Note: the PDK is modified. The flow below ran on ASAP7 with modified .lib files, in which the cells' delays, pin capacitances and power were randomly rescaled. The results are therefore not those of the original ASAP7. The other PDK files (.lef, .gds, wire RC) are unchanged.

File: src/rtl/spi_frame_responder.sv
// -----------------------------------------------------------------------------
// spi_frame_responder
//
// Slave-side frame decoder for the sensor-frame SPI master. It sits behind a
// byte-level SPI slave core and decodes master-initiated frames.
//
// Write frame : WRITE_OPCODE, BUF_ADDRESS, then NUM_SENSORS 32-bit values sent
//               LSB-first. Each completed value is strobed out on
//               sensor_valid with its 0-based index.
// Read frame  : READ_OPCODE, then four bytes clocked out MSB-first from a
//               snapshot of command_in taken when the opcode byte arrives.
//
// Ports
//   clock        in   system clock
//   reset_n      in   asynchronous active-low reset
//   cs_n         in   chip select (already synchronised), low = frame active
//   rx_valid     in   one-cycle strobe, rx_byte holds a completed byte
//   rx_byte      in   received byte
//   tx_req       in   level, core requests the next transmit byte
//   tx_byte      out  byte to transmit
//   tx_wren      out  one-cycle strobe loading tx_byte into the core
//   command_in   in   command word returned on read frames
//   sensor_value out  assembled sensor value
//   sensor_index out  index of sensor_value
//   sensor_valid out  one-cycle strobe, sensor_value/sensor_index valid
//   frame_done   out  one-cycle strobe, a complete legal frame ended
//   frame_error  out  one-cycle strobe, an illegal/short/overlong frame ended
// -----------------------------------------------------------------------------
module spi_frame_responder #(
  parameter int         NUM_SENSORS  = 8,
  parameter logic [7:0] WRITE_OPCODE = 8'h02,
  parameter logic [7:0] READ_OPCODE  = 8'h00,
  parameter logic [7:0] BUF_ADDRESS  = 8'h00
) (
  input  logic                           clock,
  input  logic                           reset_n,
  input  logic                           cs_n,
  input  logic                           rx_valid,
  input  logic [7:0]                     rx_byte,
  input  logic                           tx_req,
  output logic [7:0]                     tx_byte,
  output logic                           tx_wren,
  input  logic [31:0]                    command_in,
  output logic [31:0]                    sensor_value,
  output logic [$clog2(NUM_SENSORS)-1:0] sensor_index,
  output logic                           sensor_valid,
  output logic                           frame_done,
  output logic                           frame_error
);

  localparam int FRAME_LEN = 2 + 4 * NUM_SENSORS;
  localparam int CNT_W     = $clog2(FRAME_LEN + 2);
  localparam int IDX_W     = $clog2(NUM_SENSORS);

  localparam logic [CNT_W-1:0] CNT_FRAME = CNT_W'(FRAME_LEN);
  localparam logic [CNT_W-1:0] CNT_SAT   = CNT_W'(FRAME_LEN + 1);
  localparam logic [CNT_W-1:0] CNT_READ  = CNT_W'(5);

  typedef enum logic [2:0] {
    S_IDLE,
    S_OPCODE,
    S_ADDR,
    S_WDATA,
    S_RDATA,
    S_DISCARD
  } state_t;

  // Counters stop one past a full frame so "too long" stays distinguishable
  // from "exactly right" without needing a wider register.
  function automatic logic [CNT_W-1:0] sat_inc(input logic [CNT_W-1:0] v);
    return (v == CNT_SAT) ? v : v + CNT_W'(1);
  endfunction

  // ---------------------------------------------------------------------------
  // Registers
  // ---------------------------------------------------------------------------
  state_t           r_state;
  logic             r_cs_n_d;
  logic [CNT_W-1:0] r_rx_count;
  logic [CNT_W-1:0] r_tx_count;
  logic             r_overflow;
  logic [23:0]      r_word;      // lanes 0..2; lane 3 completes the word directly
  logic [31:0]      r_shadow;
  logic [31:0]      r_sensor_value;
  logic [IDX_W-1:0] r_sensor_index;
  logic             r_sensor_valid;
  logic             r_frame_done;
  logic             r_frame_error;
  logic [7:0]       r_tx_byte;
  logic             r_tx_wren;
  logic             r_tx_served;

  // ---------------------------------------------------------------------------
  // Combinational signals
  // ---------------------------------------------------------------------------
  logic             w_cs_fall;
  logic             w_cs_rise;
  logic [CNT_W-1:0] w_d;
  state_t           w_state_nxt;
  state_t           w_state_dec;
  logic [CNT_W-1:0] w_rx_count_nxt;
  logic             w_overflow_nxt;
  logic [23:0]      w_word_nxt;
  logic             w_emit;
  logic [31:0]      w_emit_value;
  logic [IDX_W-1:0] w_emit_idx;
  logic             w_snap;
  logic             w_done;
  logic             w_err;

  logic [CNT_W-1:0] w_tx_base;
  logic [CNT_W-1:0] w_rx_base;
  logic             w_in_frame;
  logic             w_tx_ready;
  logic             w_tx_serve;
  logic [7:0]       w_tx_sel;
  logic [CNT_W-1:0] w_tx_count_nxt;

  // r_cs_n_d resets low so that a reset released in the middle of a frame
  // (cs_n still low) is not mistaken for a new frame start.
  assign w_cs_fall = !cs_n && r_cs_n_d;
  assign w_cs_rise = cs_n && !r_cs_n_d;

  // Data byte number within the payload (byte 2 of the frame is data byte 0).
  assign w_d = r_rx_count - CNT_W'(2);

  // ---------------------------------------------------------------------------
  // FSM state register
  // ---------------------------------------------------------------------------
  always_ff @(posedge clock or negedge reset_n) begin
    if (!reset_n) begin
      r_state <= S_IDLE;
    end else begin
      r_state <= w_state_nxt;
    end
  end

  // ---------------------------------------------------------------------------
  // FSM next state, receive decode and end-of-frame evaluation
  // ---------------------------------------------------------------------------
  always_comb begin
    w_state_nxt    = r_state;
    w_state_dec    = r_state;
    w_rx_count_nxt = r_rx_count;
    w_overflow_nxt = r_overflow;
    w_word_nxt     = r_word;
    w_emit         = 1'b0;
    w_emit_value   = {rx_byte, r_word};
    w_emit_idx     = IDX_W'(w_d >> 2);
    w_snap         = 1'b0;
    w_done         = 1'b0;
    w_err          = 1'b0;

    if (r_state == S_IDLE) begin
      if (w_cs_fall) begin
        w_state_nxt    = S_OPCODE;
        w_rx_count_nxt = '0;
        w_overflow_nxt = 1'b0;
        w_word_nxt     = '0;
      end
    end else begin
      // Bytes are counted in every active state so the transmit hold-off
      // keeps moving even in discarded frames.
      if (rx_valid) begin
        w_rx_count_nxt = sat_inc(r_rx_count);
        case (r_state)
          S_OPCODE: begin
            if (rx_byte == WRITE_OPCODE) begin
              w_state_nxt = S_ADDR;
            end else if (rx_byte == READ_OPCODE) begin
              w_state_nxt = S_RDATA;
              w_snap      = 1'b1;
            end else begin
              w_state_nxt = S_DISCARD;
            end
          end
          S_ADDR: begin
            w_state_nxt = (rx_byte == BUF_ADDRESS) ? S_WDATA : S_DISCARD;
          end
          S_WDATA: begin
            if (r_rx_count < CNT_FRAME) begin
              case (w_d[1:0])
                2'd0:    w_word_nxt[7:0]   = rx_byte;
                2'd1:    w_word_nxt[15:8]  = rx_byte;
                2'd2:    w_word_nxt[23:16] = rx_byte;
                default: w_emit            = 1'b1;
              endcase
            end else begin
              w_overflow_nxt = 1'b1;
            end
          end
          default: ;
        endcase
      end

      // A byte arriving together with cs_n rising is decoded above first,
      // so the verdict below sees the final count and state.
      w_state_dec = w_state_nxt;
      if (w_cs_rise) begin
        w_state_nxt = S_IDLE;
        if ((w_state_dec == S_WDATA && w_rx_count_nxt == CNT_FRAME && !w_overflow_nxt) ||
            (w_state_dec == S_RDATA && w_rx_count_nxt == CNT_READ)) begin
          w_done = 1'b1;
        end else begin
          w_err = 1'b1;
        end
      end
    end
  end

  // ---------------------------------------------------------------------------
  // Transmit servicing
  // ---------------------------------------------------------------------------
  always_comb begin
    // On the frame-start cycle the counters are about to clear; use the
    // cleared values so a request landing on that cycle is byte 0.
    w_tx_base  = w_cs_fall ? '0 : r_tx_count;
    w_rx_base  = w_cs_fall ? '0 : r_rx_count;
    w_in_frame = !cs_n && (w_cs_fall || r_state != S_IDLE);

    // Byte k (k >= 1) waits until k bytes have been received, which
    // guarantees the opcode (and snapshot) is settled before byte 1 loads.
    w_tx_ready = !w_in_frame || (w_tx_base == '0) || (w_rx_base >= w_tx_base);
    w_tx_serve = tx_req && !r_tx_wren && !r_tx_served && w_tx_ready;

    w_tx_sel = 8'h00;
    if (w_in_frame && r_state == S_RDATA) begin
      case (w_tx_base)
        CNT_W'(1): w_tx_sel = r_shadow[31:24];
        CNT_W'(2): w_tx_sel = r_shadow[23:16];
        CNT_W'(3): w_tx_sel = r_shadow[15:8];
        CNT_W'(4): w_tx_sel = r_shadow[7:0];
        default:   w_tx_sel = 8'h00;
      endcase
    end

    w_tx_count_nxt = w_tx_base;
    if (w_tx_serve && w_in_frame) begin
      w_tx_count_nxt = sat_inc(w_tx_base);
    end
  end

  // ---------------------------------------------------------------------------
  // Datapath / output registers
  // ---------------------------------------------------------------------------
  always_ff @(posedge clock or negedge reset_n) begin
    if (!reset_n) begin
      r_cs_n_d       <= 1'b0;
      r_rx_count     <= '0;
      r_tx_count     <= '0;
      r_overflow     <= 1'b0;
      r_word         <= '0;
      r_shadow       <= '0;
      r_sensor_value <= '0;
      r_sensor_index <= '0;
      r_sensor_valid <= 1'b0;
      r_frame_done   <= 1'b0;
      r_frame_error  <= 1'b0;
      r_tx_byte      <= '0;
      r_tx_wren      <= 1'b0;
      r_tx_served    <= 1'b0;
    end else begin
      r_cs_n_d   <= cs_n;
      r_rx_count <= w_rx_count_nxt;
      r_overflow <= w_overflow_nxt;
      r_word     <= w_word_nxt;

      if (w_snap) begin
        r_shadow <= command_in;
      end

      r_sensor_valid <= w_emit;
      if (w_emit) begin
        r_sensor_value <= w_emit_value;
        r_sensor_index <= w_emit_idx;
      end

      r_frame_done  <= w_done;
      r_frame_error <= w_err;

      r_tx_count <= w_tx_count_nxt;
      r_tx_wren  <= w_tx_serve;
      if (w_tx_serve) begin
        r_tx_byte <= w_tx_sel;
      end

      // One load per tx_req assertion: re-arm only once the request drops.
      if (!tx_req) begin
        r_tx_served <= 1'b0;
      end else if (w_tx_serve) begin
        r_tx_served <= 1'b1;
      end
    end
  end

  assign tx_byte      = r_tx_byte;
  assign tx_wren      = r_tx_wren;
  assign sensor_value = r_sensor_value;
  assign sensor_index = r_sensor_index;
  assign sensor_valid = r_sensor_valid;
  assign frame_done   = r_frame_done;
  assign frame_error  = r_frame_error;

endmodule

File: config.mk
export PLATFORM = asap7
export DESIGN_NAME = spi_frame_responder
export DESIGN_NICKNAME = d
export VERILOG_FILES = /design/src/rtl/spi_frame_responder.sv
export SDC_FILE = /design/constraint.sdc
export NUM_CORES = 1
export LEC_CHECK = 0
export ABC_AREA = 1
export BUFFER_PORTS_ARGS = -buffer_cell BUFx3_ASAP7_75t_R
export CORE_MARGIN = 0.5
export CORE_UTILIZATION = 40
export CORNER = TC
export CTS_CLUSTER_SIZE = 10
export DETAILED_ROUTE_END_ITERATION = 8
export RECOVER_POWER = 100
export SLEW_MARGIN = 20
export SYNTH_ARGS = -nofsm -noshare
export SYNTH_HDL_FRONTEND = slang
export SYNTH_SLANG_ARGS = --single-unit
export TC_NLDM_LIB_FILES = /design/modified/asap7sc7p5t_AO_RVT_TT_nldm_211120.lib /design/modified/asap7sc7p5t_INVBUF_RVT_TT_nldm_220122.lib /design/modified/asap7sc7p5t_OA_RVT_TT_nldm_211120.lib /design/modified/asap7sc7p5t_SIMPLE_RVT_TT_nldm_211120.lib /design/modified/asap7sc7p5t_SEQ_RVT_TT_nldm_220123.lib
File: constraint.sdc
# times in ps, capacitances in fF
create_clock -name clock -period 445 [get_ports clock]
set_clock_uncertainty 5 [all_clocks]
set_input_delay 44.5 -clock clock [delete_from_list [all_inputs] [get_ports clock]]
set_output_delay 44.5 -clock clock [all_outputs]
set_load 2 [all_outputs]
File: asap7_excerpts/config.mk
# Excerpt of asap7/config.mk
# A value set with ?= is a default, which the design's own settings replace.
export DONT_USE_CELLS          = *x1p*_ASAP7* *xp*_ASAP7*
export DONT_USE_CELLS          += SDF* ICG*
export IO_PLACER_H             ?= M4
export IO_PLACER_V             ?= M5
export PLACE_DENSITY ?= 0.60
export MIN_ROUTING_LAYER       ?= M2
export MIN_CLK_ROUTING_LAYER   ?= M4
export MAX_ROUTING_LAYER       ?= M7
File: asap7_excerpts/tech.lef
# Excerpt of asap7/lef/asap7_tech_1x_201209.lef
LAYER M2
  TYPE ROUTING ;
  DIRECTION HORIZONTAL ;
  WIDTH 0.018 ;
  PITCH 0.045 0.036 ;
END M2
LAYER M3
  TYPE ROUTING ;
  DIRECTION VERTICAL ;
  PITCH 0.036 ;
  WIDTH 0.018 ;
END M3
LAYER M4
  TYPE ROUTING ;
  DIRECTION HORIZONTAL ;
  PITCH 0.048 ;
  WIDTH 0.024 ;
END M4
LAYER M5
  TYPE ROUTING ;
  DIRECTION VERTICAL ;
  PITCH 0.048 ;
  WIDTH 0.024 ;
END M5
LAYER M6
  TYPE ROUTING ;
  DIRECTION HORIZONTAL ;
  PITCH 0.064 ;
  WIDTH 0.032 ;
END M6
LAYER M7
  TYPE ROUTING ;
  DIRECTION VERTICAL ;
  PITCH 0.064 ;
  WIDTH 0.032 ;
  TYPE ROUTING ;
  DIRECTION VERTICAL ;
END M7
# Excerpt of asap7/lef/asap7sc7p5t_28_R_1x_220121a.lef
SITE asap7sc7p5t
  CLASS CORE ;
  SIZE 0.054 BY 0.270 ;
END asap7sc7p5t
File: asap7_excerpts/setRC.tcl
# Excerpt of asap7/setRC.tcl
# kohm/um and fF/um, for estimates until the routed wires are extracted.
set_layer_rc -layer M2 -resistance 4.62311E-02 -capacitance 1.84542E-01
set_layer_rc -layer M3 -resistance 3.63251E-02 -capacitance 1.53955E-01
set_layer_rc -layer M4 -resistance 2.03083E-02 -capacitance 1.89434E-01
set_layer_rc -layer M5 -resistance 1.93005E-02 -capacitance 1.71593E-01
set_layer_rc -layer M6 -resistance 1.18619E-02 -capacitance 1.76146E-01
set_layer_rc -layer M7 -resistance 1.25311E-02 -capacitance 1.47030E-01
set_wire_rc -signal -resistance 3.23151E-02 -capacitance 1.73323E-01
set_wire_rc -clock -resistance 5.13971E-02 -capacitance 1.44549E-01
File: asap7_excerpts/modified/cells.lib
/* Modified .lib (not the original ASAP7 values) */
/* Excerpt of the modified library that the flow read. It holds, for a selection of cell families,
   the type with the most instances after synthesis of the first run. It also covers part of the
   worst setup path after synthesis of the first run. Some of that path's arcs have their delay
   table, with only the index points near the path's slews and loads. The other tables are samples,
   cut to their first index points. Units and nominal conditions, the same in each file, are given
   once. Everything else is left out. */
/* /design/modified/asap7sc7p5t_AO_RVT_TT_nldm_211120.lib (modified) */
library (asap7sc7p5t_AO_RVT_TT_nldm_211120) {
  delay_model : table_lookup;
  capacitive_load_unit (1,ff);
  leakage_power_unit : "1pW";
  time_unit : "1ps";
  voltage_unit : "1V";
  nom_voltage : 0.7;
  lu_table_template (delay_template_7x7_x1) {
    variable_1 : input_net_transition;
    variable_2 : total_output_net_capacitance;
  }
  power_lut_template (power_template_7x7_x1) {
    variable_1 : input_transition_time;
    variable_2 : total_output_net_capacitance;
  }
  cell (AO21x1_ASAP7_75t_R) {
    area : 0.08748;
    leakage_power () {
      value : 281.493;
    }
    pin (Y) {
      direction : output;
      function : "(A1 * A2) + (B)";
      internal_power () {
        related_pin : "B";
        when : "(!A1 * !A2)";
        rise_power (power_template_7x7_x1) {
          index_1 ("5, 10");
          index_2 ("0.72, 1.44");
          values ( \
            "0.0849005, 0.0883058", \
            "0.0814061, 0.0846191" \
          );
        }
      }
    }
    pin (A1) {
      direction : input;
      capacitance : 0.461501;
    }
    pin (A2) {
      direction : input;
      capacitance : 0.473117;
    }
    pin (B) {
      direction : input;
      capacitance : 0.473712;
    }
  }
  cell (AOI21x1_ASAP7_75t_R) {
    area : 0.11664;
    pin (Y) {
      direction : output;
      function : "(!A1 * !B) + (!A2 * !B)";
      timing () {
        related_pin : "A2";
        timing_sense : negative_unate;
        timing_type : combinational;
        cell_rise (delay_template_7x7_x1) {
          index_1 ("10, 20");
          index_2 ("0.36, 0.72");
          values ( \
            "11.7357, 13.3684", \
            "14.3395, 16.2337" \
          );
        }
      }
    }
    pin (A1) {
      direction : input;
      capacitance : 0.923392;
    }
    pin (A2) {
      direction : input;
      capacitance : 0.79953;
    }
    pin (B) {
      direction : input;
      capacitance : 0.941527;
    }
  }
}
/* /design/modified/asap7sc7p5t_INVBUF_RVT_TT_nldm_220122.lib (modified) */
library (asap7sc7p5t_INVBUF_RVT_TT_nldm_211120) {
  lu_table_template (delay_template_7x7_x1) {
    variable_1 : input_net_transition;
    variable_2 : total_output_net_capacitance;
  }
  cell (BUFx2_ASAP7_75t_R) {
    area : 0.0729;
    leakage_power () {
      value : 345.158;
    }
    pin (Y) {
      direction : output;
      function : "A";
      timing () {
        related_pin : "A";
        timing_sense : positive_unate;
        timing_type : combinational;
        cell_rise (delay_template_7x7_x1) {
          index_1 ("5, 10, 20");
          index_2 ("1.44, 2.88");
          values ( \
            "16.9677, 20.2898", \
            "18.7488, 22.0011", \
            "21.9856, 25.2599" \
          );
        }
      }
    }
    pin (A) {
      direction : input;
      capacitance : 0.432766;
    }
  }
  cell (INVx1_ASAP7_75t_R) {
    area : 0.04374;
    leakage_power () {
      value : 131.478;
    }
    pin (Y) {
      direction : output;
      function : "!A";
      timing () {
        related_pin : "A";
        timing_sense : negative_unate;
        timing_type : combinational;
        cell_rise (delay_template_7x7_x1) {
          index_1 ("10, 20, 40, 80");
          index_2 ("0.72, 1.44, 2.88");
          values ( \
            "9.13433, 12.1967, 18.1785", \
            "12.1729, 16.032, 22.2228", \
            "16.4744, 21.7335, 29.6479", \
            "22.138, 29.5295, 40.6777" \
          );
        }
      }
    }
    pin (A) {
      direction : input;
      capacitance : 0.700519;
    }
  }
}
/* /design/modified/asap7sc7p5t_OA_RVT_TT_nldm_211120.lib (modified) */
library (asap7sc7p5t_OA_RVT_TT_nldm_211120) {
  lu_table_template (delay_template_7x7_x1) {
    variable_1 : input_net_transition;
    variable_2 : total_output_net_capacitance;
  }
  power_lut_template (power_template_7x7_x1) {
    variable_1 : input_transition_time;
    variable_2 : total_output_net_capacitance;
  }
  cell (OAI21x1_ASAP7_75t_R) {
    area : 0.11664;
    leakage_power () {
      value : 336.204;
    }
    pin (Y) {
      direction : output;
      function : "(!A1 * !A2) + (!B)";
      timing () {
        related_pin : "A2";
        timing_sense : negative_unate;
        timing_type : combinational;
        cell_fall (delay_template_7x7_x1) {
          index_1 ("5, 10, 20");
          index_2 ("0.72, 1.44, 2.88, 5.76, 11.52");
          values ( \
            "6.74705, 8.52329, 12.0329, 18.9965, 32.8884", \
            "7.77782, 9.56921, 13.0977, 20.0699, 33.9699", \
            "9.45123, 11.4734, 15.1745, 22.1462, 36.094" \
          );
        }
      }
      internal_power () {
        related_pin : "B";
        when : "(!A1 * A2)";
        rise_power (power_template_7x7_x1) {
          index_1 ("5, 10");
          index_2 ("0.72, 1.44");
          values ( \
            "0.268613, 0.271498", \
            "0.260788, 0.266014" \
          );
        }
      }
    }
    pin (A1) {
      direction : input;
      capacitance : 1.21252;
    }
    pin (A2) {
      direction : input;
      capacitance : 1.03822;
    }
    pin (B) {
      direction : input;
      capacitance : 1.36325;
    }
  }
}
/* /design/modified/asap7sc7p5t_SIMPLE_RVT_TT_nldm_211120.lib (modified) */
library (asap7sc7p5t_SIMPLE_RVT_TT_nldm_211120) {
  lu_table_template (delay_template_7x7_x1) {
    variable_1 : input_net_transition;
    variable_2 : total_output_net_capacitance;
  }
  cell (AND3x1_ASAP7_75t_R) {
    area : 0.08748;
    leakage_power () {
      value : 270.037;
    }
    pin (Y) {
      direction : output;
      function : "(A * B * C)";
      timing () {
        related_pin : "A";
        timing_sense : positive_unate;
        timing_type : combinational;
        cell_rise (delay_template_7x7_x1) {
          index_1 ("5, 10, 20");
          index_2 ("0.72, 1.44, 2.88");
          values ( \
            "26.7219, 31.3364, 39.2281", \
            "28.3028, 32.975, 40.7761", \
            "31.7994, 36.3373, 44.2152" \
          );
        }
      }
    }
    pin (A) {
      direction : input;
      capacitance : 0.483599;
    }
    pin (B) {
      direction : input;
      capacitance : 0.453472;
    }
    pin (C) {
      direction : input;
      capacitance : 0.452878;
    }
  }
  cell (NAND2x1_ASAP7_75t_R) {
    area : 0.08748;
    leakage_power () {
      value : 231.738;
    }
    pin (Y) {
      direction : output;
      function : "(!A) + (!B)";
      timing () {
        related_pin : "B";
        timing_sense : negative_unate;
        timing_type : combinational;
        cell_rise (delay_template_7x7_x1) {
          index_1 ("10, 20, 40");
          index_2 ("2.88, 5.76, 11.52");
          values ( \
            "28.7539, 46.1942, 80.6215", \
            "34.2038, 51.5671, 86.2011", \
            "45.1282, 63.1425, 97.5487" \
          );
        }
      }
    }
    pin (A) {
      direction : input;
      capacitance : 1.00999;
    }
    pin (B) {
      direction : input;
      capacitance : 1.01014;
    }
  }
  cell (NOR2x1_ASAP7_75t_R) {
    area : 0.08748;
    leakage_power () {
      value : 114.067;
    }
    pin (Y) {
      direction : output;
      function : "(!A * !B)";
      timing () {
        related_pin : "B";
        timing_sense : negative_unate;
        timing_type : combinational;
        cell_fall (delay_template_7x7_x1) {
          index_1 ("10, 20, 40");
          index_2 ("1.44, 2.88");
          values ( \
            "15.8121, 22.5294", \
            "20.3227, 27.2178", \
            "26.8169, 35.8999" \
          );
        }
      }
    }
    pin (A) {
      direction : input;
      capacitance : 0.821115;
    }
    pin (B) {
      direction : input;
      capacitance : 0.834088;
    }
  }
  cell (OR3x1_ASAP7_75t_R) {
    area : 0.08748;
    leakage_power () {
      value : 198.561;
    }
    pin (Y) {
      direction : output;
      function : "(A) + (B) + (C)";
      timing () {
        related_pin : "A";
        timing_sense : positive_unate;
        timing_type : combinational;
        cell_rise (delay_template_7x7_x1) {
          index_1 ("5, 10");
          index_2 ("0.72, 1.44");
          values ( \
            "18.4935, 22.7473", \
            "20.8228, 25.0685" \
          );
        }
      }
    }
    pin (A) {
      direction : input;
      capacitance : 0.455462;
    }
    pin (B) {
      direction : input;
      capacitance : 0.425858;
    }
    pin (C) {
      direction : input;
      capacitance : 0.426078;
    }
  }
  cell (TIEHIx1_ASAP7_75t_R) {
    area : 0.04374;
    leakage_power () {
      value : 1.2451;
    }
    pin (H) {
      direction : output;
      function : "1";
    }
  }
  cell (XOR2x2_ASAP7_75t_R) {
    area : 0.16038;
    leakage_power () {
      value : 555.164;
    }
    pin (Y) {
      direction : output;
      function : "(A * !B) + (!A * B)";
      timing () {
        related_pin : "A";
        timing_sense : positive_unate;
        timing_type : combinational;
        when : "!B";
        cell_rise (delay_template_7x7_x1) {
          index_1 ("5, 10, 20");
          index_2 ("1.44, 2.88");
          values ( \
            "25.3091, 29.6014", \
            "26.6344, 30.9238", \
            "29.092, 33.3613" \
          );
        }
      }
    }
    pin (A) {
      direction : input;
      capacitance : 0.764295;
    }
    pin (B) {
      direction : input;
      capacitance : 0.806786;
    }
  }
}
/* /design/modified/asap7sc7p5t_SEQ_RVT_TT_nldm_220123.lib (modified) */
library (asap7sc7p5t_SEQ_RVT_TT_nldm_220123) {
  lu_table_template (delay_template_7x7) {
    variable_1 : input_net_transition;
    variable_2 : total_output_net_capacitance;
  }
  power_lut_template (passive_power_template_7x1) {
    variable_1 : input_transition_time;
  }
  cell (DFFASRHQNx1_ASAP7_75t_R) {
    area : 0.37908;
    leakage_power () {
      value : 727.159;
    }
    pin (QN) {
      direction : output;
      function : "IQN";
      timing () {
        related_pin : "CLK";
        timing_sense : non_unate;
        timing_type : rising_edge;
        cell_fall (delay_template_7x7) {
          index_1 ("5, 10");
          index_2 ("2.88, 5.76, 11.52");
          values ( \
            "61.1667, 73.3872, 93.0566", \
            "62.7403, 74.9608, 94.6345" \
          );
        }
      }
    }
    pin (CLK) {
      direction : input;
      capacitance : 0.379577;
      internal_power () {
        when : "(!D * !RESETN * !SETN * !QN)";
        rise_power (passive_power_template_7x1) {
          index_1 ("5, 10");
          values ( \
            "0.275024, 0.272031" \
          );
        }
      }
    }
    pin (D) {
      direction : input;
      capacitance : 0.460577;
    }
    pin (RESETN) {
      direction : input;
      capacitance : 0.606628;
    }
    pin (SETN) {
      direction : input;
      capacitance : 0.885149;
    }
    ff (IQN,IQNN) {
      clear : "!SETN";
      clocked_on : "CLK";
      next_state : "!D";
      preset : "!RESETN";
    }
  }
}
Results with the modified .lib:
======== Use of the excerpt's cells after synthesis of the first run ========
cells by type
  cell              count  total area (sq um)
  INVx1             131    5.730
  DFFASRHQNx1       121    45.869
  AO21x1            106    9.273
  NOR2x1            67     5.861
  OAI21x1           54     6.299
  AND3x1            43     3.762
  NAND2x1           23     2.012
  BUFx2             19     1.385
  AOI21x1           8      0.933
  OR3x1             8      0.700
  XOR2x2            5      0.802
  TIEHIx1           1      0.044
  other types (20)  107    11.926
  total             693    94.595

======== Slew, load and delay along the worst setup path after synthesis of the first run ========
Ideal clock, no wire load.
launch
  path type ............................... register to register
  clock arrival at the launching flip-flop .. 0.0 ps
arc by arc
  cell         timing arc  edge in and out  input slew (ps)  output load (fF)  cell delay (ps)
  DFFASRHQNx1  CLK to QN   rise to fall     0.0              3.82              63.6
  INVx1        A to Y      fall to rise     40.2             1.32              20.9
  NOR2x1       B to Y      rise to fall     23.7             1.45              21.6
  NAND2x1      B to Y      fall to rise     30.3             3.04              40.8
  AOI21x1      B to Y      rise to fall     51.2             2.72              28.4
  INVx1        A to Y      fall to rise     32.1             1.04              16.9
  OAI21x1      A2 to Y     rise to fall     19.0             3.42              16.3
  NAND2x1      A to Y      fall to rise     26.2             1.76              33.4
  NOR2x1       A to Y      rise to fall     40.2             0.70              24.7
  INVx1        A to Y      fall to rise     24.1             1.04              14.9
  OAI21x1      A2 to Y     rise to fall     16.8             0.80              9.1
  AOI21x1      A2 to Y     fall to rise     13.6             0.46              13.2
end of the path
  data arrival time ....................... 303.7 ps
  data required time ...................... 415.2 ps
  setup slack ............................. 111.5 ps

Results with the modified .lib:
==> summary.md, run 1 <==
| Metric | Value |
|---|---|
| I/O Pins | a little over 90 |
| Critical R2R Capture | tx_byte[2] |
| Total core area | 232 µm² |
| Total Neg Setup Slack | 0 ps |
| CTS tree | done |
| Vias in the first global route | 6192 |
| Post-Syn Instances | 693 |
| Lkg Pwr | 226 nW |
| Clk pin slew, worst setup/hold paths | ~13 ps |
| Via-per-instance ratio | 6.09 |
| Synth Flop Type | DFFASRHQNx1 |
| Area leader, netlist | DFFASRHQNx1 |
| Area contributors post-synth | DFFASRHQNx1 48%, AO21x1 9.8%, OAI21x1 6.7%, NOR2x1 6.2%, INVx1 6.1% |
| Ys Warns | 1 |
| Xor/xnor share of the synthesized area | 0.0137 |
| Syn Area/Cell | ~0.14 µm² |
| Data arrival, critical path | 468 ps |
| DRT Pass-1 Iters | 3 |
| Chip Width | between 15 and 20 µm |
| Crit start category | flop |
| Actual slew at the worst max-slew pin | ~290 ps |
| First DRT Iteration DRCs | 118 |
| Routability cong. | 0.548 |
| Capture point of the critical path | tx_byte[2] |
| Setup slack, reg-to-reg | 39 ps |
| Die Y | 16.4 µm |
| R2r worst-path depth | 11 |
| Initial Utilization | 0.408 |
| Final Hold Fails | 0 |
| DP Wirelength | 1370 µm |
| Unrepaired setup endpoints after global routing | no |
| Post-route cell area | around 120 µm² |
| Die area | 268 µm² |
| Sw frac | 0.349 |
| Async SR Flop Fraction | 1.00 |
| NetSw | 364 µW |
| Cts bufs inserted | 17 |
| Layout cell share with drive strength beyond 1 | 0.264 |
| Total number of H-tree levels | 4 |
| CP startpoint | r_cs_n_d |
| Routed length per placed instance | approximately 1.7 µm |
| R2R Path Start | r_cs_n_d |
| Count leader, synth | INVx1 |
| WS Path Type | flop to flop |
| Largest net degree at the start of global routing | between 70 and 80 |
| First-pass GRT wire length | 3010 µm |
| Min Tclk post-route | 406 ps |
| Worst setup EP type | flop |
| CTS Root Cell | BUFx4 |
| Status | finished clean |
| Synth-to-layout area growth | 25.6% |
| Count of state elements after synthesis | 121 |
| Setup Buffers After CTS | 0 |
| ANT cells | 0 |
| Post-Syn Area | 94.6 µm² |
| Max Cap Viol | 0 |
| Antenna-violating nets left | 0 |
| Slew HR | 0.0827 |
| Seq pwr share | 0.350 |
| Yosys top cell area share | 0.485 |
| F_max | 2.46 GHz |
| Clk buf depth | 2 |
| # setup viols final | 0 |
| Main combinational cell family by area after synthesis | compound AO/OA/AOI/OAI gates |
| Int Pwr | a little under 700 µW |
| Layout net count | 1011 |
| Hold Path Class | input pin to flop |
| Logic pwr share | 0.320 |
| Post-synthesis adder-cell area fraction | 0 |
| Routed WL | 1890 µm |
| Simple-gate share of the synthesized area | 0.195 |
| Synth unique cells | 32 |
| Clock Latency Late Sink | 76 ps |
| Final Max Slew Viols | 0 |
| Vias | 6641 |
| Sequential area share after synthesis | 0.485 |
| Power Density | between 8000 and 9000 nW/µm² |
| Std-Cell Rows | 56 |
| Max FO, Critical Path | 16 |
| Clock network power share | 0.331 |
| GRT Overall Usage | 0.0887 |
| Synth top cells by count | 131 x INVx1, 121 x DFFASRHQNx1, 106 x AO21x1 |
| Placed cell area | 110 µm² |
| Maximum vdd drop | ~2.7 mV |
| Post-synthesis compound-gate area fraction | 0.217 |
| CP required | 507 ps |
| Grt total ovfl | 0 |
| Fin crit share | 0.912 |
| # DRC | 0 |
| I/O Buffers | 91 |
| Clock sink total | 121 |
cells by family after synthesis:
family | Yosys count
AOI/OAI and AO/OA | 199
and+or+nand+nor | 199
buffers and inverters | 165
DFF | 121
xor gates and xnor gates | 8
other | 1
cells in the final DEF (no fill, tap or decap), drive strengths merged:
cell / n
AOI21: 8
OR3: 8
OA21: 8
AO21: 107
XOR2: 5
OAI21: 54
AND3: 43
OAI22: 9
TIEHI: 121
NAND3: 3
AND2: 40
AND4: 3
AO22: 10
AOI22: 2
INV: 141
XNOR2: 3
NAND2: 25
NOR3: 4
AOI211: 1
BUF: 189
NOR2: 72
OR2: 1
DFFASRHQN: 121
worst min-delay path by stage:
stage	start	endpoint	slack, ps	depth (start not counted)
after floorplan	reset_n	frame_done	20	0
after global placement	r_word[7]	r_word[7]	47	1
after detailed placement	r_word[7]	r_word[7]	47	1
after CTS	command_in[13]	r_shadow[13]	0.3	3
after global routing	command_in[12]	r_shadow[12]	0.4	3
final	command_in[27]	r_shadow[27]	4	3
flip-flops by register name (all words and copies together) (netlist names):
name,count
frame_done,1
frame_error,1
r_cs_n_d,1
r_overflow,1
r_rx_count,6
r_shadow,32
r_state,3
r_tx_count,6
r_tx_served,1
r_word,24
sensor_index,3
sensor_valid,1
sensor_value,32
tx_byte,8
tx_wren,1
power by group through the flow:
stage	logic [mW]	clock network (mW)	registers (mW)
after floorplan	0.291	0	0.356
after detailed placement	0.329	0	0.370
final	0.333	0.345	0.365
after global routing	0.355	0.361	0.367
after global placement	0.330	0	0.369
after CTS	0.336	0.350	0.364
per-layer routing:
| metal | up-vias | wire, µm | global-route usage |
|---|---|---|---|
| M7 | - | 0 | 0 |
| M3 | 274 | 971 | 0.186 |
| M4 | 57 | 122 | 0.0217 |
| M1 | 2631 | - | - |
| M5 | 0 | 45 | 0.0214 |
| M6 | 0 | 0 | 0 |
| M2 | 3679 | 748 | 0.205 |
critical path, cell delays in order, from the launching register on:
cell         delay [ps]
DFFASRHQNx1          67
NOR2x2               60
NOR2x1               61
AND2x4               42
INVx1                 8
AO21x1               23
OAI21x1              11
INVx1                13
OAI21x1              10
BUFx3                37
NAND2x1              37
OAI21x1              13
area by class of cell:
class                   count  area (µm²)
fillers                  1335         113
flip-flops and latches    121        45.9
multi-input cells         406        40.2
repair buffers            162        12.5
inverters                 137        6.05
clock buffers              27        5.34
tie cells                 121        5.29
well taps                 112        3.27
clock inverters             4       0.277
metrics by stage:
step	total power [mW]	worst slack [ps]	hold WS [ps]	instances	util
after global routing	1.08	23.7	0.417	1090	0.512
final	1.04	39.0	3.72	1090	0.512
after global placement	0.699	60.2	47.0	1003	0.476
after CTS	1.05	53.9	0.303	1072	0.512
after floorplan	0.647	112	20.2	813	-
after detailed placement	0.699	52.5	47.1	1003	0.476
repair_timing:
| action | CTS | global route |
|---|---|---|
| resized for setup | 0 | 0 |
| hold endpoints to repair | 84 | 18 |
| hold buffers | 38 | 18 |
Power figures use the tool's default switching activity.
==> run 2: changes to the inputs <==
==> constraint.sdc (replaced) <==
# times in ps, capacitances in fF
create_clock -name clock -period 445 [get_ports clock]
set_clock_uncertainty 5 [all_clocks]
set_input_delay 22.25 -clock clock [delete_from_list [all_inputs] [get_ports clock]]
set_output_delay 22.25 -clock clock [all_outputs]
set_load 2 [all_outputs]
Results with the modified .lib:
==> summary.md, run 2 (synthesized netlist as in run 1, its figures left out) <==
| Metric | Value |
|---|---|
| Chip Width | 16.4 µm (unchanged) |
| Via-per-instance ratio | 6.09 (about the same) |
| Cts bufs inserted | 17 (unchanged) |
| CTS Hold Bufs | 114 (was 38) |
| # setup viols final | 0 (unchanged) |
| Min Tclk post-route | 407 ps (was 406 ps) |
| DP Wirelength | 1340 µm (was 1370 µm) |
| Routability cong. | 0.542 (was 0.548) |
| Die area | 268 µm² (unchanged) |
| WL M3 | 995 µm (was 971 µm) |
| Data arrival, critical path | 472 ps (was 468 ps) |
| Actual slew at the worst max-slew pin | 313 ps (was 294 ps) |
| Antenna-violating nets left | 0 (unchanged) |
| CP required | 510 ps (was 507 ps) |
| Vias in the first global route | 6435 (was 6192) |
| CP most frequent cell | OAI21x1 (unchanged) |
| Slew HR | 0.0218 (was 0.0827) |
| Initial Utilization | 0.408 (unchanged) |
| Max Cap Viol | 0 (unchanged) |
| First DRT Iteration DRCs | 125 (was 118) |
| Clock sink total | 121 (unchanged) |
| Final Max Slew Viols | 0 (unchanged) |
| Final Hold Fails | 0 (unchanged) |
| Clk pin slew, worst setup/hold paths | 13 ps (about the same) |
| CP peak stage delay | 67 ps (about the same) |
| Vias | 6964 (was 6641) |
| Hold_sp | rx_byte[2] (was command_in[27]) |
| Power Density | 8470 nW/µm² (was 8780 nW/µm²) |
| Lkg Pwr | 238 nW (was 226 nW) |
| Status | finished clean (unchanged) |
| Unrepaired setup endpoints after global routing | no (unchanged) |
| Synth-to-layout area growth | 29.3% (was 25.6%) |
| First-pass GRT wire length | 3110 µm (was 3010 µm) |
| Routed M4 length | 148 µm (was 122 µm) |
| Routed length on M2 | 758 µm (was 748 µm) |
| Std-Cell Rows | 56 (unchanged) |
| Total core area | 232 µm² (unchanged) |
| F_max | 2.46 GHz (about the same) |
| Final WS setup | 37.8 ps (was 39.0 ps) |
| CTS resizes | 0 (unchanged) |
| # DRC | 0 (unchanged) |
| Fin cells | 1143 (was 1090) |
| I/O Pins | 92 (unchanged) |
| CTS Root Cell | BUFx4 (unchanged) |
| Clock Latency Late Sink | 77 ps (was 76 ps) |
| Commonest non-fill, non-tap cells in the layout | 172 x BUFx2, 134 x INVx1, 121 x DFFASRHQNx1, 121 x TIEHIx1, 106 x AO21x1 (was 134 x INVx1, 121 x DFFASRHQNx1, 121 x TIEHIx1) |
| Setup Slack @ Placement | 47.7 ps (was 52.5 ps) |
| I/O Buffers | 91 (unchanged) |
| Slowest-stage cell, CP | DFFASRHQNx1 (unchanged) |
| Worst setup EP type | flop (unchanged) |
| Placed Instances | 999 (was 1003) |
| Commonest non-fill, non-tap cell in the layout | BUFx2 (was INVx1) |
| CP startpoint | r_cs_n_d (unchanged) |
| Max FO, Critical Path | 16 (unchanged) |
| Layout net count | 1065 (was 1011) |
| WS Path Type | flop to flop (unchanged) |
| FILL cells | 1316 (was 1335) |
| Routed WL | 1940 µm (was 1890 µm) |
| Layout cell share with drive strength beyond 1 | 0.302 (was 0.264) |
| DRT Pass-1 Iters | 4 (was 3) |
| Top routing layer in use | M5 (unchanged) |
| ANT cells | 0 (unchanged) |
| Total Neg Setup Slack | 0 ps (unchanged) |
| R2R Path Start | r_cs_n_d (unchanged) |
| Setup Buffers After CTS | 0 (unchanged) |
| GRT Overall Usage | 0.0912 (was 0.0887) |
| Hold Path Class | input pin to flop (unchanged) |
| Total number of H-tree levels | 4 (unchanged) |
| Critical Path, Cell by Cell | NOR2x2 > NOR2x1 > AND2x4 > INVx1 > AO21x1 > OAI21x1 > INVx1 > OAI21x1 > BUFx3 > NAND2x1 > OAI21x1 (unchanged) |
| CTS tree | done (unchanged) |
| Grt total ovfl | 0 (unchanged) |
| Maximum vdd drop | 2.81 mV (was 2.73 mV) |
| Largest net degree at the start of global routing | 76 (was 72) |
| Fin crit share | 0.915 (was 0.912) |
| Routed length per placed instance | 1.70 µm (was 1.73 µm) |
| Clk buf depth | 2 (unchanged) |
| Crit start category | flop (unchanged) |
| Die Y | 16.4 µm (unchanged) |
## run 2: cell types whose count changed in the layout (fill, tap and decap cells not counted)
| cell | delta |
|---|---|
| BUFx4f | -1 |
| BUFx2 | +56 |
| BUFx10 | +2 |
| BUFx12f | -3 |
| INVx4 | -1 |
## run 2: worst paths after layout
path,to,slack (ps),cells after the start
setup / recovery,tx_byte[4],38,11
hold reg to reg,r_word[7],46,1
hold / removal,r_word[18],5,4
setup reg to reg,tx_byte[4],38,11
max in group asynchronous,r_word[23],300,4
min in group asynchronous,sensor_value[16],30,4
## run 2: critical path: cells and delay by family (launching register included)
family                 cells  cell delay [ps]
DFF                        1               67
buffers and inverters      3               61
AOI/OAI and AO/OA          4               59
and+or+nand+nor            4              200
## run 2: final cells by class
type	count	area [µm²]	share of cell area
sequential	121	45.9	0.375
multi-input combinational	406	40.2	0.329
timing repair buffer	216	16.4	0.134
inverter	137	6.05	0.0495
tie	121	5.29	0.0433
clock buffer	27	4.99	0.0408
tap	112	3.27	0.0267
clock inverter	3	0.190	0.00155
## run 2: routing by layer
metal | vias to the layer above | GRT usage
M7 | - | 0
M6 | 0 | 0
M5 | 0 | 0.0205
M4 | 53 | 0.0214
M3 | 331 | 0.190
M2 | 3842 | 0.214
M1 | 2738 | -
## run 2: through the flow
| step | utilization | cell area [µm²] | hold slack [ps] | power (mW) |
|---|---|---|---|---|
| CTS | 0.532 | 123 | 2.05 | 1.04 |
| finish | 0.527 | 122 | 4.95 | 1.04 |
| global placement | 0.474 | 110 | 29.6 | 0.699 |
| floorplan | - | 99.8 | -2.01 | 0.647 |
| detailed placement | 0.474 | 110 | 29.6 | 0.700 |
| global route | 0.527 | 122 | 2.46 | 1.07 |
## run 2: report_power, final
| part | switching, mW | total, mW | internal, mW | leakage (nW) |
|---|---|---|---|---|
| Combinational | 0.212 | 0.347 | 0.135 | 169 |
| Clock | 0.113 | 0.325 | 0.212 | 19.0 |
| Sequential | 0.0374 | 0.363 | 0.326 | 49.9 |
==> run 3: changes to the inputs <==
Settings changed: CORE_MARGIN 0.5 to 3, SKIP_CTS_REPAIR_TIMING set to 1.
Clock period 445 ps to 510 ps, I/O delays scaled along.
Results with the modified .lib:
==> summary.md, run 3 (synthesized netlist as in run 1, its figures left out) <==
| Metric | Value |
|---|---|
| Unrepaired setup endpoints after global routing | no (unchanged) |
| Final Max Slew Viols | 0 (unchanged) |
| Hold Path Class | input pin to flop (unchanged) |
| Layout cell share with drive strength beyond 1 | 0.302 (about the same) |
| Layout net count | 1062 (was 1065) |
| Clock sink total | 121 (unchanged) |
| NetSw | 330 µW (was 362 µW) |
| DP Wirelength | 1590 µm (was 1340 µm) |
| CP required | 560 ps (was 510 ps) |
| Status | finished clean (unchanged) |
| F_max | 2.19 GHz (was 2.46 GHz) |
| Std-Cell Rows | 56 (unchanged) |
| Fin crit share | 0.896 (was 0.915) |
| Worst setup EP type | flop (unchanged) |
| Lkg Pwr | 236 nW (was 238 nW) |
| Commonest non-fill, non-tap cells in the layout | 170 x BUFx2, 134 x INVx1, 121 x DFFASRHQNx1, 121 x TIEHIx1, 106 x AO21x1 (was 172 x BUFx2, 134 x INVx1, 121 x DFFASRHQNx1, 121 x TIEHIx1, 106 x AO21x1) |
| Placed cell area | 110 µm² (about the same) |
| Cts bufs inserted | 17 (unchanged) |
| Critical Path, Cell by Cell | NOR2x2 > NOR2x1 > AND2x4 > INVx1 > AO21x1 > OAI21x1 > INVx1 > OAI21x1 > BUFx2 > NAND2x1 > OAI21x1 (was NOR2x2 > NOR2x1 > AND2x4 > INVx1 > AO21x1 > OAI21x1 > INVx1 > OAI21x1 > BUFx3 > NAND2x1 > OAI21x1) |
| Synth-to-layout area growth | 28.9% (was 29.3%) |
| Actual slew at the worst max-slew pin | 247 ps (was 313 ps) |
| Vias | 6902 (was 6964) |
| WL M3 | 1060 µm (was 995 µm) |
| Largest net degree at the start of global routing | 73 (was 76) |
| Commonest non-fill, non-tap cell in the layout | BUFx2 (unchanged) |
| Antenna-violating nets left | 0 (unchanged) |
| Clk buf depth | 2 (unchanged) |
| I/O Buffers | 91 (unchanged) |
| Clk pin slew, worst setup/hold paths | 13 ps (about the same) |
| Via-per-instance ratio | 6.04 (was 6.09) |
| # DRC | 0 (unchanged) |
| Placed Instances | 996 (was 999) |
| Maximum vdd drop | 2.44 mV (was 2.81 mV) |
| Int Pwr | 564 µW (was 673 µW) |
| Clock Latency Late Sink | 77 ps (about the same) |
| GRT Overall Usage | 0.0557 (was 0.0912) |
| Final Hold Fails | 0 (unchanged) |
| Slowest-stage cell, CP | DFFASRHQNx1 (unchanged) |
| Routed length on M2 | 831 µm (was 758 µm) |
| Die area | 457 µm² (was 268 µm²) |
| Slew HR | 0.230 (was 0.0218) |
| Chip Width | 21.4 µm (was 16.4 µm) |
| Max FO, Critical Path | 16 (unchanged) |
| Total number of H-tree levels | 4 (unchanged) |
| Die Y | 21.4 µm (was 16.4 µm) |
| # setup viols final | 0 (unchanged) |
| Routed length per placed instance | 1.91 µm (was 1.70 µm) |
| Data arrival, critical path | 507 ps (was 472 ps) |
| Sw frac | 0.369 (was 0.350) |
| Grt total ovfl | 0 (unchanged) |
| Power Density | 7330 nW/µm² (was 8470 nW/µm²) |
| I/O Pins | 92 (unchanged) |
| Routability cong. | 0.544 (was 0.542) |
| Routed M4 length | 196 µm (was 148 µm) |
| Crit path buffers/inverters | 3 (unchanged) |
| Vias in the first global route | 5810 (was 6435) |
| WS Path Type | flop to flop (unchanged) |
| Routed WL | 2180 µm (was 1940 µm) |
| First-pass GRT wire length | 3220 µm (was 3110 µm) |
| CTS Root Cell | BUFx4 (unchanged) |
| Min Tclk post-route | 457 ps (was 407 ps) |
| Total Neg Setup Slack | 0 ps (unchanged) |
| Initial Utilization | 0.408 (unchanged) |
| Logic pwr share | 0.336 (was 0.335) |
| Fin cells | 1142 (was 1143) |
| Delay-heaviest family, CP | simple AND/OR/NAND/NOR gates (unchanged) |
| Max Cap Viol | 0 (unchanged) |
| ANT cells | 0 (unchanged) |
| First DRT Iteration DRCs | 162 (was 125) |
| Clock network power share | 0.308 (was 0.314) |
| Total chip power | 893 µW (was 1.04 mW) |
| CP most frequent cell | OAI21x1 (unchanged) |
| CTS tree | done (unchanged) |
| Post-route cell area | 122 µm² (about the same) |
| DRT Pass-1 Iters | 4 (unchanged) |
| Total core area | 232 µm² (unchanged) |
| FILL cells | 1294 (was 1316) |
| Crit start category | flop (unchanged) |
| Min Hold Slack | 3.87 ps (was 4.95 ps) |
| CP peak stage delay | 65 ps (was 67 ps) |
| Seq pwr share | 0.356 (was 0.351) |
-- run 3: worst reg2reg max path, delay by kind of cell, from the launching register on --
family                 cells  stage delay (ps)
AND/OR/NAND/NOR            4              175
AO/OA/AOI/OAI              4              115
buffers and inverters      3               76
flip-flops                 1               65
-- run 3: per-stage QoR --
stage          setup WS, ps   util
5_1_grt                35.1  0.526
4_1_cts                69.3  0.494
3_3_place_gp           78.2  0.472
6_report               53.2  0.526
2_1_floorplan           177      -
3_5_place_dp           70.8  0.472
-- run 3: metal layers --
metal  part of all wire  global-route usage  vias up
M3                 0.48               0.106      291
M6                    0                   0        0
M5                0.045              0.0230        0
M7                    0                   0        -
M1                    -                   -     2734
M4                0.090              0.0266       70
M2                 0.38               0.117     3807
-- run 3: power groups by stage --
stage	clock network, mW	logic (mW)	registers, mW
2_1_floorplan	0	0.254	0.310
3_3_place_gp	0	0.287	0.323
3_5_place_dp	0	0.288	0.323
4_1_cts	0.280	0.288	0.318
5_1_grt	0.289	0.319	0.321
6_report	0.275	0.300	0.318
-- run 3: area by class of cell --
class	count	area (µm²)	share of cell area
sequential	121	45.9	0.376
multi-input combinational	406	40.2	0.330
timing repair buffer	213	16.2	0.132
inverter	137	6.05	0.0496
tie	121	5.29	0.0434
clock buffer	23	4.36	0.0358
tap	112	3.27	0.0268
clock inverter	9	0.700	0.00574
-- run 3: final timing paths --
kind	from	to	slack [ps]	cells after the start
max	r_cs_n_d	tx_byte[1]	53	11
min	rx_valid	r_rx_count[1]	4	4
max reg2reg	r_cs_n_d	tx_byte[1]	53	11
min reg2reg	r_word[7]	r_word[7]	47	1
max in group asynchronous	reset_n	r_shadow[1]	400	5
min in group asynchronous	reset_n	sensor_value[20]	34	5
